`src/rtl/demux_pkg.sv`:
```
// Shared constants and slot-state type for the demux router.
package demux_pkg;

  localparam int DEF_DATA_W = 8;
  localparam int DEF_N_OUT  = 4;

  typedef enum logic {
    EMPTY = 1'b0,
    FULL  = 1'b1
  } slot_state_t;

endpackage

```
`src/rtl/demux_slot.sv`:
```
// One-entry register slice feeding one demux output; data reads zero while empty.
module demux_slot
  import demux_pkg::*;
#(
  parameter int DATA_W = DEF_DATA_W
) (
  input  logic              clk,
  input  logic              rst_n,
  input  logic              load,
  input  logic [DATA_W-1:0] word,
  input  logic              ready,
  output logic [DATA_W-1:0] data,
  output logic              free,
  output slot_state_t       state
);

  slot_state_t       state_next;
  logic [DATA_W-1:0] data_q;

  always_ff @(posedge clk or negedge rst_n) begin
    if (!rst_n) begin
      state <= EMPTY;
    end else begin
      state <= state_next;
    end
  end

  // A drain in the same cycle as a load keeps the slot FULL with the new word.
  always_comb begin
    state_next = state;
    case (state)
      EMPTY: if (load)           state_next = FULL;
      FULL:  if (ready && !load) state_next = EMPTY;
    endcase
  end

  always_ff @(posedge clk or negedge rst_n) begin
    if (!rst_n) begin
      data_q <= '0;
    end else if (load) begin
      data_q <= word;
    end
  end

  assign data = (state == FULL) ? data_q : '0;
  assign free = (state == EMPTY) || ready;

endmodule

```
`src/rtl/demux_router.sv`:
```
// Registered 1-to-N demultiplexer with a one-entry slot per output and broadcast.
// Handshake: a transfer happens on a rising edge where valid and ready are both 1;
// ready never depends on valid, and a producer holds its payload while valid && !ready.
module demux_router
  import demux_pkg::*;
#(
  parameter int DATA_W = DEF_DATA_W,
  parameter int N_OUT  = DEF_N_OUT,
  parameter int SEL_W  = $clog2(N_OUT)
) (
  input  logic                    clk,
  input  logic                    rst_n,
  input  logic                    in_valid,
  output logic                    in_ready,
  input  logic [DATA_W-1:0]       in_data,
  input  logic [SEL_W-1:0]        in_sel,
  input  logic                    in_bcast,
  output logic [N_OUT-1:0]        out_valid,
  input  logic [N_OUT-1:0]        out_ready,
  output logic [N_OUT*DATA_W-1:0] out_data,
  output logic                    err_sel
);

  localparam int                SELX_W  = SEL_W + 1;
  localparam logic [SELX_W-1:0] N_OUT_X = SELX_W'(N_OUT);

  logic [N_OUT-1:0] target;
  logic [N_OUT-1:0] free;
  logic [N_OUT-1:0] load;
  logic             sel_bad;
  logic             accept;
  slot_state_t      slot_state [N_OUT];

  // An out-of-range unicast has no target: it is accepted and dropped.
  assign sel_bad  = !in_bcast && ({1'b0, in_sel} >= N_OUT_X);
  assign in_ready = &(~target | free);
  assign accept   = in_valid && in_ready;
  assign load     = accept ? target : '0;

  for (genvar i = 0; i < N_OUT; i++) begin : g_slot
    assign target[i]    = in_bcast || (in_sel == SEL_W'(i));
    assign out_valid[i] = (slot_state[i] == FULL);

    demux_slot #(.DATA_W(DATA_W)) u_slot (
      .clk   (clk),
      .rst_n (rst_n),
      .load  (load[i]),
      .word  (in_data),
      .ready (out_ready[i]),
      .data  (out_data[i*DATA_W +: DATA_W]),
      .free  (free[i]),
      .state (slot_state[i])
    );
  end

  always_ff @(posedge clk or negedge rst_n) begin
    if (!rst_n) begin
      err_sel <= 1'b0;
    end else if (accept && sel_bad) begin
      err_sel <= 1'b1;
    end
  end

endmodule

```
`config.mk`:
```
export PLATFORM = ihp-sg13g2
export DESIGN_NAME = demux_router
export DESIGN_NICKNAME = d
export VERILOG_FILES = /design/src/rtl/demux_pkg.sv /design/src/rtl/demux_slot.sv /design/src/rtl/demux_router.sv
export SDC_FILE = /design/constraint.sdc
export NUM_CORES = 1
export LEC_CHECK = 0
export BUFFER_PORTS_ARGS = -buffer_cell sg13g2_buf_4
export CAP_MARGIN = 10
export CORE_MARGIN = 22
export CORE_UTILIZATION = 42
export DETAILED_ROUTE_END_ITERATION = 8
export PLACE_DENSITY = 0.68
export SKIP_LAST_GASP = 1
export SLEW_MARGIN = 20
export SYNTH_ARGS = -nofsm -noshare
export SYNTH_HDL_FRONTEND = slang
export SYNTH_SLANG_ARGS = --single-unit
```
`constraint.sdc`:
```
create_clock -name clk -period 1.5 [get_ports clk]
set_input_delay 0.075 -clock clk [delete_from_list [all_inputs] [get_ports clk]]
set_output_delay 0.075 -clock clk [all_outputs]
set_load 0.1 [all_outputs]
```
==> flow_summary_export.csv, run 1 <==
group,metric,value,unit
cts,cts_setup_buffers,0,
cts,clockBufferDepth,2,
synth,synth_top_area_share,0.588,
placement,io_buffers,54,
grt,groute.usage.overall,0.0575,
timing,max_slew_margin,0.905,
route,ant_nets,0,
synth,yosys_warnings,1,
route,route.metal4.wl,119,um
worst_setup_path,regToRegStartpoint,"g_slot[3].u_slot.state",
worst_setup_path,worst-path-buf-inv,1,
synth,syn_inst,137,
floorplanning,coreArea,0.00699,mm^2
cts,cts.htree.levels,3,
route,top_layer,"Metal5",
cts,ctsRootBufferMaster,"buf_4",
placement,placed_cells,199,
worst_setup_path,rr_endpoint,"g_slot[2].u_slot.data_q[1]",
cts,numCtsBuffers,9,
power,p_per_area,863,mW/mm^2
worst_setup_path,start_kind,"register",
timing,setup_tns,0,ns
final_layout,final-seq-area,0.00176,mm^2
route,wl_metal2,3050,um
route,num_vias,1185,
worst_setup_path,endpoint,"g_slot[2].u_slot.data_q[1]",
run_status,status,"finished clean",
cts,cts_tree,"done",
worst_setup_path,cp.required,1.60,ns
route,wirelength,6470,um
route,post_drt_wl_per_cell,30.5,um
worst_setup_path,cp_num_cells,6,
worst_setup_path,crit_path_top_delay_cell,"nor3_2",
timing,fanout_violations,0,
timing,drv_slew,0,
cts,numClockSinks,36,
floorplanning,rows,22,
synth,ys_seq_elements,36,
power,power_leakage,219,nW
timing,tightestPinTransition,0.239,ns
final_layout,multiInputGateArea,0.00116,mm^2
worst_setup_path,cp-end-kind,"register",
grt,overflow,0,
floorplanning,taps,0,
timing,hold_viol_final,0,
job,maxCapViolations,0,
route,drc,0,
cts,cts-hold-fix-buffers,0,
timing,setup_viol,0,
synth,ys_seq_area_frac,0.588,
floorplanning,die_area,0.0165,mm^2
floorplanning,initial_utilization,0.429,
synth,yosys-top-cells-area,"dfrbpq_1 (59%), mux2_1 (19%), and2_1 (9.7%)",
worst_setup_path,r2r_cells,6,
worst_setup_path,criticalPathCategory,"reg -> reg",
final_layout,mostFrequentLayoutCell,"buf_4",
synth,ys_types,19,
grt,grt_pass1_vias,1364,
route,drt-pass1-iter-count,4,
grt,grt_pass1_wl,9710,um
timing,grt_setup_unrepaired,"false",
worst_setup_path,critPathArrivalTime,1.37,ns
synth,syn_area,0.00300,mm^2
min_path,hp-class,"in -> reg",
cts,insertion_delay,0.22,ns
timing,fmax,0.788,GHz
cts,cts.clk_slew.worst_paths,0.04,ns
floorplanning,ios,56,
floorplanning,die_h,129,um
final_layout,n_antenna_cell,0,
synth,postSynthAreaPerCell,21.9,um^2
placement,gp_congestion,0.538,
final_layout,stdcell_count,212,
route,viasPerCell,5.59,
worst_setup_path,cp_max_fo,5,
final_layout,fin_nets,228,
final_layout,layout-drive-gt1-share,0.335,
power,max-vdd-ir-drop,5240,uV
synth,syn_nets,155,
timing,clock_skew,0.00413,ns
cts,ctsResizeCount,0,
grt,grt_start_max_net_pins,9,
worst_setup_path,crit_chain,"nor2b_1 > nor2b_1 > nand3b_1 > nor3_2 > buf_2 > mux2_1",
final_layout,fill_cells,377,
route,wl_metal3,3270,um
worst_setup_path,cp-startpoint,"g_slot[3].u_slot.state",
grt,antenna_found_initial,0,
worst_setup_path,r2r_slack,0.23,ns
timing,fin_crit_sh,0.846,
route,drt_iter0_drc,48,
final_layout,syn_to_final_growth,32.8,%
worst_setup_path,crit_path_frequent_cell,"nor2b_1",
timing,min_period,1.27,ns
final_layout,final_cell_mix,"buf_4 (63), dfrbpq_1 (36), and2_1 (32), mux2_1 (32), buf_1 (12)",
synth,synth_top_area_cell,"dfrbpq_1",
floorplanning,fp.dieW,129,um
placement,hpwl,5180,um
worst_setup_path,crit_path_max_incr_delay,0.23,ns
worst_setup_path,cp_top_family,"simple AND/OR/NAND/NOR gates",
power,power,3.44,mW
==> worst min-delay path by stage <==
stage	startpoint	to	slack, ns	depth (start not counted)
global route	in_data[7]	g_slot[0].u_slot.data_q[7]	0.03	2
detailed placement	rst_n	g_slot[2].u_slot.data_q[4]	0.29	1
floorplan	rst_n	g_slot[0].u_slot.data_q[0]	0.17	0
global placement	in_data[6]	g_slot[2].u_slot.data_q[6]	0.28	2
finish	in_data[4]	g_slot[3].u_slot.data_q[4]	0.05	2
CTS	in_data[4]	g_slot[3].u_slot.data_q[4]	0.05	2
==> per-stage QoR <==
step / worst slack [ns] / hold slack [ns] / area, um^2 / utilization
finish: 0.230 / 0.0543 / 3980 / 0.570
CTS: 0.232 / 0.0484 / 3980 / 0.570
global placement: 0.293 / 0.283 / 3830 / 0.548
floorplan: 0.199 / 0.172 / 3000 / -
detailed placement: 0.250 / 0.286 / 3830 / 0.548
global route: 0.171 / 0.0333 / 3980 / 0.570
==> Yosys cell counts, drive strengths merged <==
cell and number:
dfrbpq 36, and2 32, mux2 32, nor2b 8, buf 7, nand2 4
nor2 4, o21ai 3, or2 3, nor3 2, a21oi 1, nand2b 1
nand3b 1, nor4 1, or4 1, tielo 1
==> cell families after synthesis <==
| kind of cell | share of synthesized area |
|---|---|
| simple gates | 0.181 |
| flops | 0.588 |
| mux | 0.194 |
| buf+inv | 0.0224 |
| compound gates | 0.0121 |
| other cells | 0.00242 |
==> state kept, by name (all words and copies together), names as in the netlist <==
register,cells
g_slot.u_slot.data_q,32
g_slot.u_slot.state,4
==> area by class of cell <==
type	instances	area share
Multi-Input combinational cell	93	0.292
Clock buffer	9	0.0328
Clock inverter	4	0.00547
Sequential cell	36	0.443
Timing Repair Buffer	69	0.226
Tie cell	1	0.00182
==> layer usage <==
layer	global-route usage	vias up
Metal2	0.134	525
Metal4	0	4
Metal3	0.0997	28
Metal1	-	628
Metal5	0	-
==> power breakdown <==
part	switching (mW)	total [mW]	internal [mW]
Combinational	0.819	1.24	0.425
Clock	0.224	0.452	0.228
Sequential	0.0920	1.74	1.65
No activity file was read; power rests on OpenSTA's default activity.
==> run 2, diff against run 1 <==
Clock period 1.5 ns to 1.3 ns, I/O delays scaled along.
==> run 2 against run 1 <==
Compared with the run above: non-clock buffer count rose by 3; die area did not move; highest routed layer is now Metal4; register-to-register slack got worse by 0.11 ns; critical path type unchanged; flip-flop and latch count did not move; first-iteration DRC count rose by 10%.
==> flow_summary_export.csv, run 2 (same netlist as run 1, synthesis figures left out) <==
group,metric,value,unit
timing,min_period,1.18,ns
worst_setup_path,cp_max_fo,4,
final_layout,largest_registers,"g_slot.u_slot.data_q x32, g_slot.u_slot.state x4",
placement,hpwl,5170,um
worst_setup_path,cp.required,1.41,ns
power,power_leakage,218,nW
floorplanning,initial_utilization,0.429,
route,drt_iter0_drc,53,
timing,tightestPinTransition,0.238,ns
worst_setup_path,endpoint,"g_slot[2].u_slot.data_q[4]",
grt,grt_pass1_vias,1359,
cts,numCtsBuffers,9,
final_layout,mostFrequentLayoutCell,"buf_4",
grt,grtUsagemetal4,0,
floorplanning,die_area,0.0165,mm^2
floorplanning,fp.dieW,129,um
timing,fmax,0.850,GHz
worst_setup_path,cp-end-kind,"register",
cts,numClockSinks,36,
final_layout,fin_util,0.572,
power,power,3.96,mW
grt,groute.usage.overall,0.0568,
final_layout,n_antenna_cell,0,
run_status,status,"finished clean",
timing,setup_tns,0,ns
grt,use_metal3,0.0984,
timing,max_slew_margin,0.905,
worst_setup_path,r2r_cells,6,
route,ant_nets,0,
final_layout,largest_reg_flops,32,
route,post_drt_wl_per_cell,29.3,um
worst_setup_path,r2r_slack,0.12,ns
placement,gp_congestion,0.539,
floorplanning,rows,22,
timing,grt_setup_unrepaired,"false",
power,max-vdd-ir-drop,3560,uV
min_path,hp-class,"in -> async",
route,wirelength,6290,um
final_layout,regMostFlops,"g_slot.u_slot.data_q",
timing,clock_skew,0.00336,ns
floorplanning,coreArea,0.00699,mm^2
grt,grt_start_max_net_pins,9,
job,maxCapViolations,0,
cts,cts.clk_slew.worst_paths,0.04,ns
placement,io_buffers,54,
floorplanning,ios,56,
final_layout,final_cell_mix,"buf_4 (63), dfrbpq_1 (36), and2_1 (32), mux2_1 (32), buf_1 (18)",
worst_setup_path,start_kind,"register",
route,drc,0,
timing,hold_viol_final,0,
power,p_per_area,990,mW/mm^2
grt,overflow,0,
cts,ctsResizeCount,0,
grt,gr-usage-metal2,0.133,
worst_setup_path,critPathArrivalTime,1.28,ns
worst_setup_path,cp-startpoint,"g_slot[3].u_slot.state",
final_layout,syn_to_final_growth,33.3,%
timing,fanout_violations,0,
cts,cts.htree.levels,3,
route,viasPerCell,5.36,
final_layout,layout-drive-gt1-share,0.316,
floorplanning,die_h,129,um
grt,antenna_found_initial,0,
grt,busiest_layer,"Metal2",
timing,fin_crit_sh,0.905,
worst_setup_path,criticalPathCategory,"reg -> reg",
cts,cts-hold-fix-buffers,0,
route,num_vias,1152,
cts,clockBufferDepth,2,
worst_setup_path,rr_endpoint,"g_slot[2].u_slot.data_q[4]",
cts,cts_tree,"done",
cts,insertion_delay,0.22,ns
timing,drv_slew,0,
worst_setup_path,regToRegStartpoint,"g_slot[3].u_slot.state",
cts,cts_setup_buffers,0,
timing,setup_viol,0,
floorplanning,taps,0,
grt,grt_pass1_wl,9580,um
route,drt-pass1-iter-count,4,
timing,holdWs,0.0461,ns
final_layout,fin_nets,231,
cts,ctsRootBufferMaster,"buf_4",
[run 2: cell types whose count changed in the layout (fill, tap and decap cells not counted)]
cell / change
buf_1: +6
buf_2: -3
[run 2: how the worst min path moves through the flow]
stage	slack [ns]	to	from	cells past startpoint
after CTS	0.04	g_slot[3].u_slot.data_q[4]	in_data[4]	2
final	0.05	g_slot[2].u_slot.data_q[2]	rst_n	1
after floorplan	0.16	g_slot[0].u_slot.data_q[0]	rst_n	0
after detailed placement	0.27	g_slot[3].u_slot.data_q[4]	in_data[4]	2
after global routing	0.02	g_slot[3].u_slot.data_q[4]	in_data[4]	2
after global placement	0.27	g_slot[3].u_slot.data_q[4]	in_data[4]	2
[run 2: critical path, stage by stage, from the launching register on]
cell and delay (ns):
dfrbpq_1 0.20, nor2b_1 0.11, nor2b_1 0.09, nand3b_1 0.18, nor3_2 0.12, buf_1 0.17, mux2_1 0.19
[run 2: power by group]
group | total, mW | switching (mW) | internal (mW)
Sequential | 2.02 | 0.110 | 1.91
Clock | 0.515 | 0.253 | 0.263
Combinational | 1.43 | 0.937 | 0.490
[run 2: layer usage]
| metal | routed length [um] | vias to the layer above |
|---|---|---|
| Metal1 | - | 637 |
| Metal2 | 3120 | 512 |
| Metal3 | 3170 | 3 |
| Metal4 | 10 | 0 |
| Metal5 | 0 | - |
[run 2: metrics by stage]
step / worst slack (ns) / instance area, um^2 / instances
3_3_place_gp: 0.130 / 3850 / 202
4_1_cts: 0.101 / 4000 / 215
5_1_grt: 0.0234 / 4000 / 215
2_1_floorplan: 0.00888 / 3000 / 137
6_report: 0.123 / 4000 / 215
3_5_place_dp: 0.110 / 3850 / 202
[run 2: area by class of cell]
| cell class | instances | area, um^2 |
|---|---|---|
| Fill cell | 375 | 2990 |
| Sequential cell | 36 | 1760 |
| Multi-Input combinational cell | 93 | 1160 |
| Timing Repair Buffer | 72 | 914 |
| Clock buffer | 9 | 131 |
| Clock inverter | 4 | 21.8 |
| Tie cell | 1 | 7.26 |
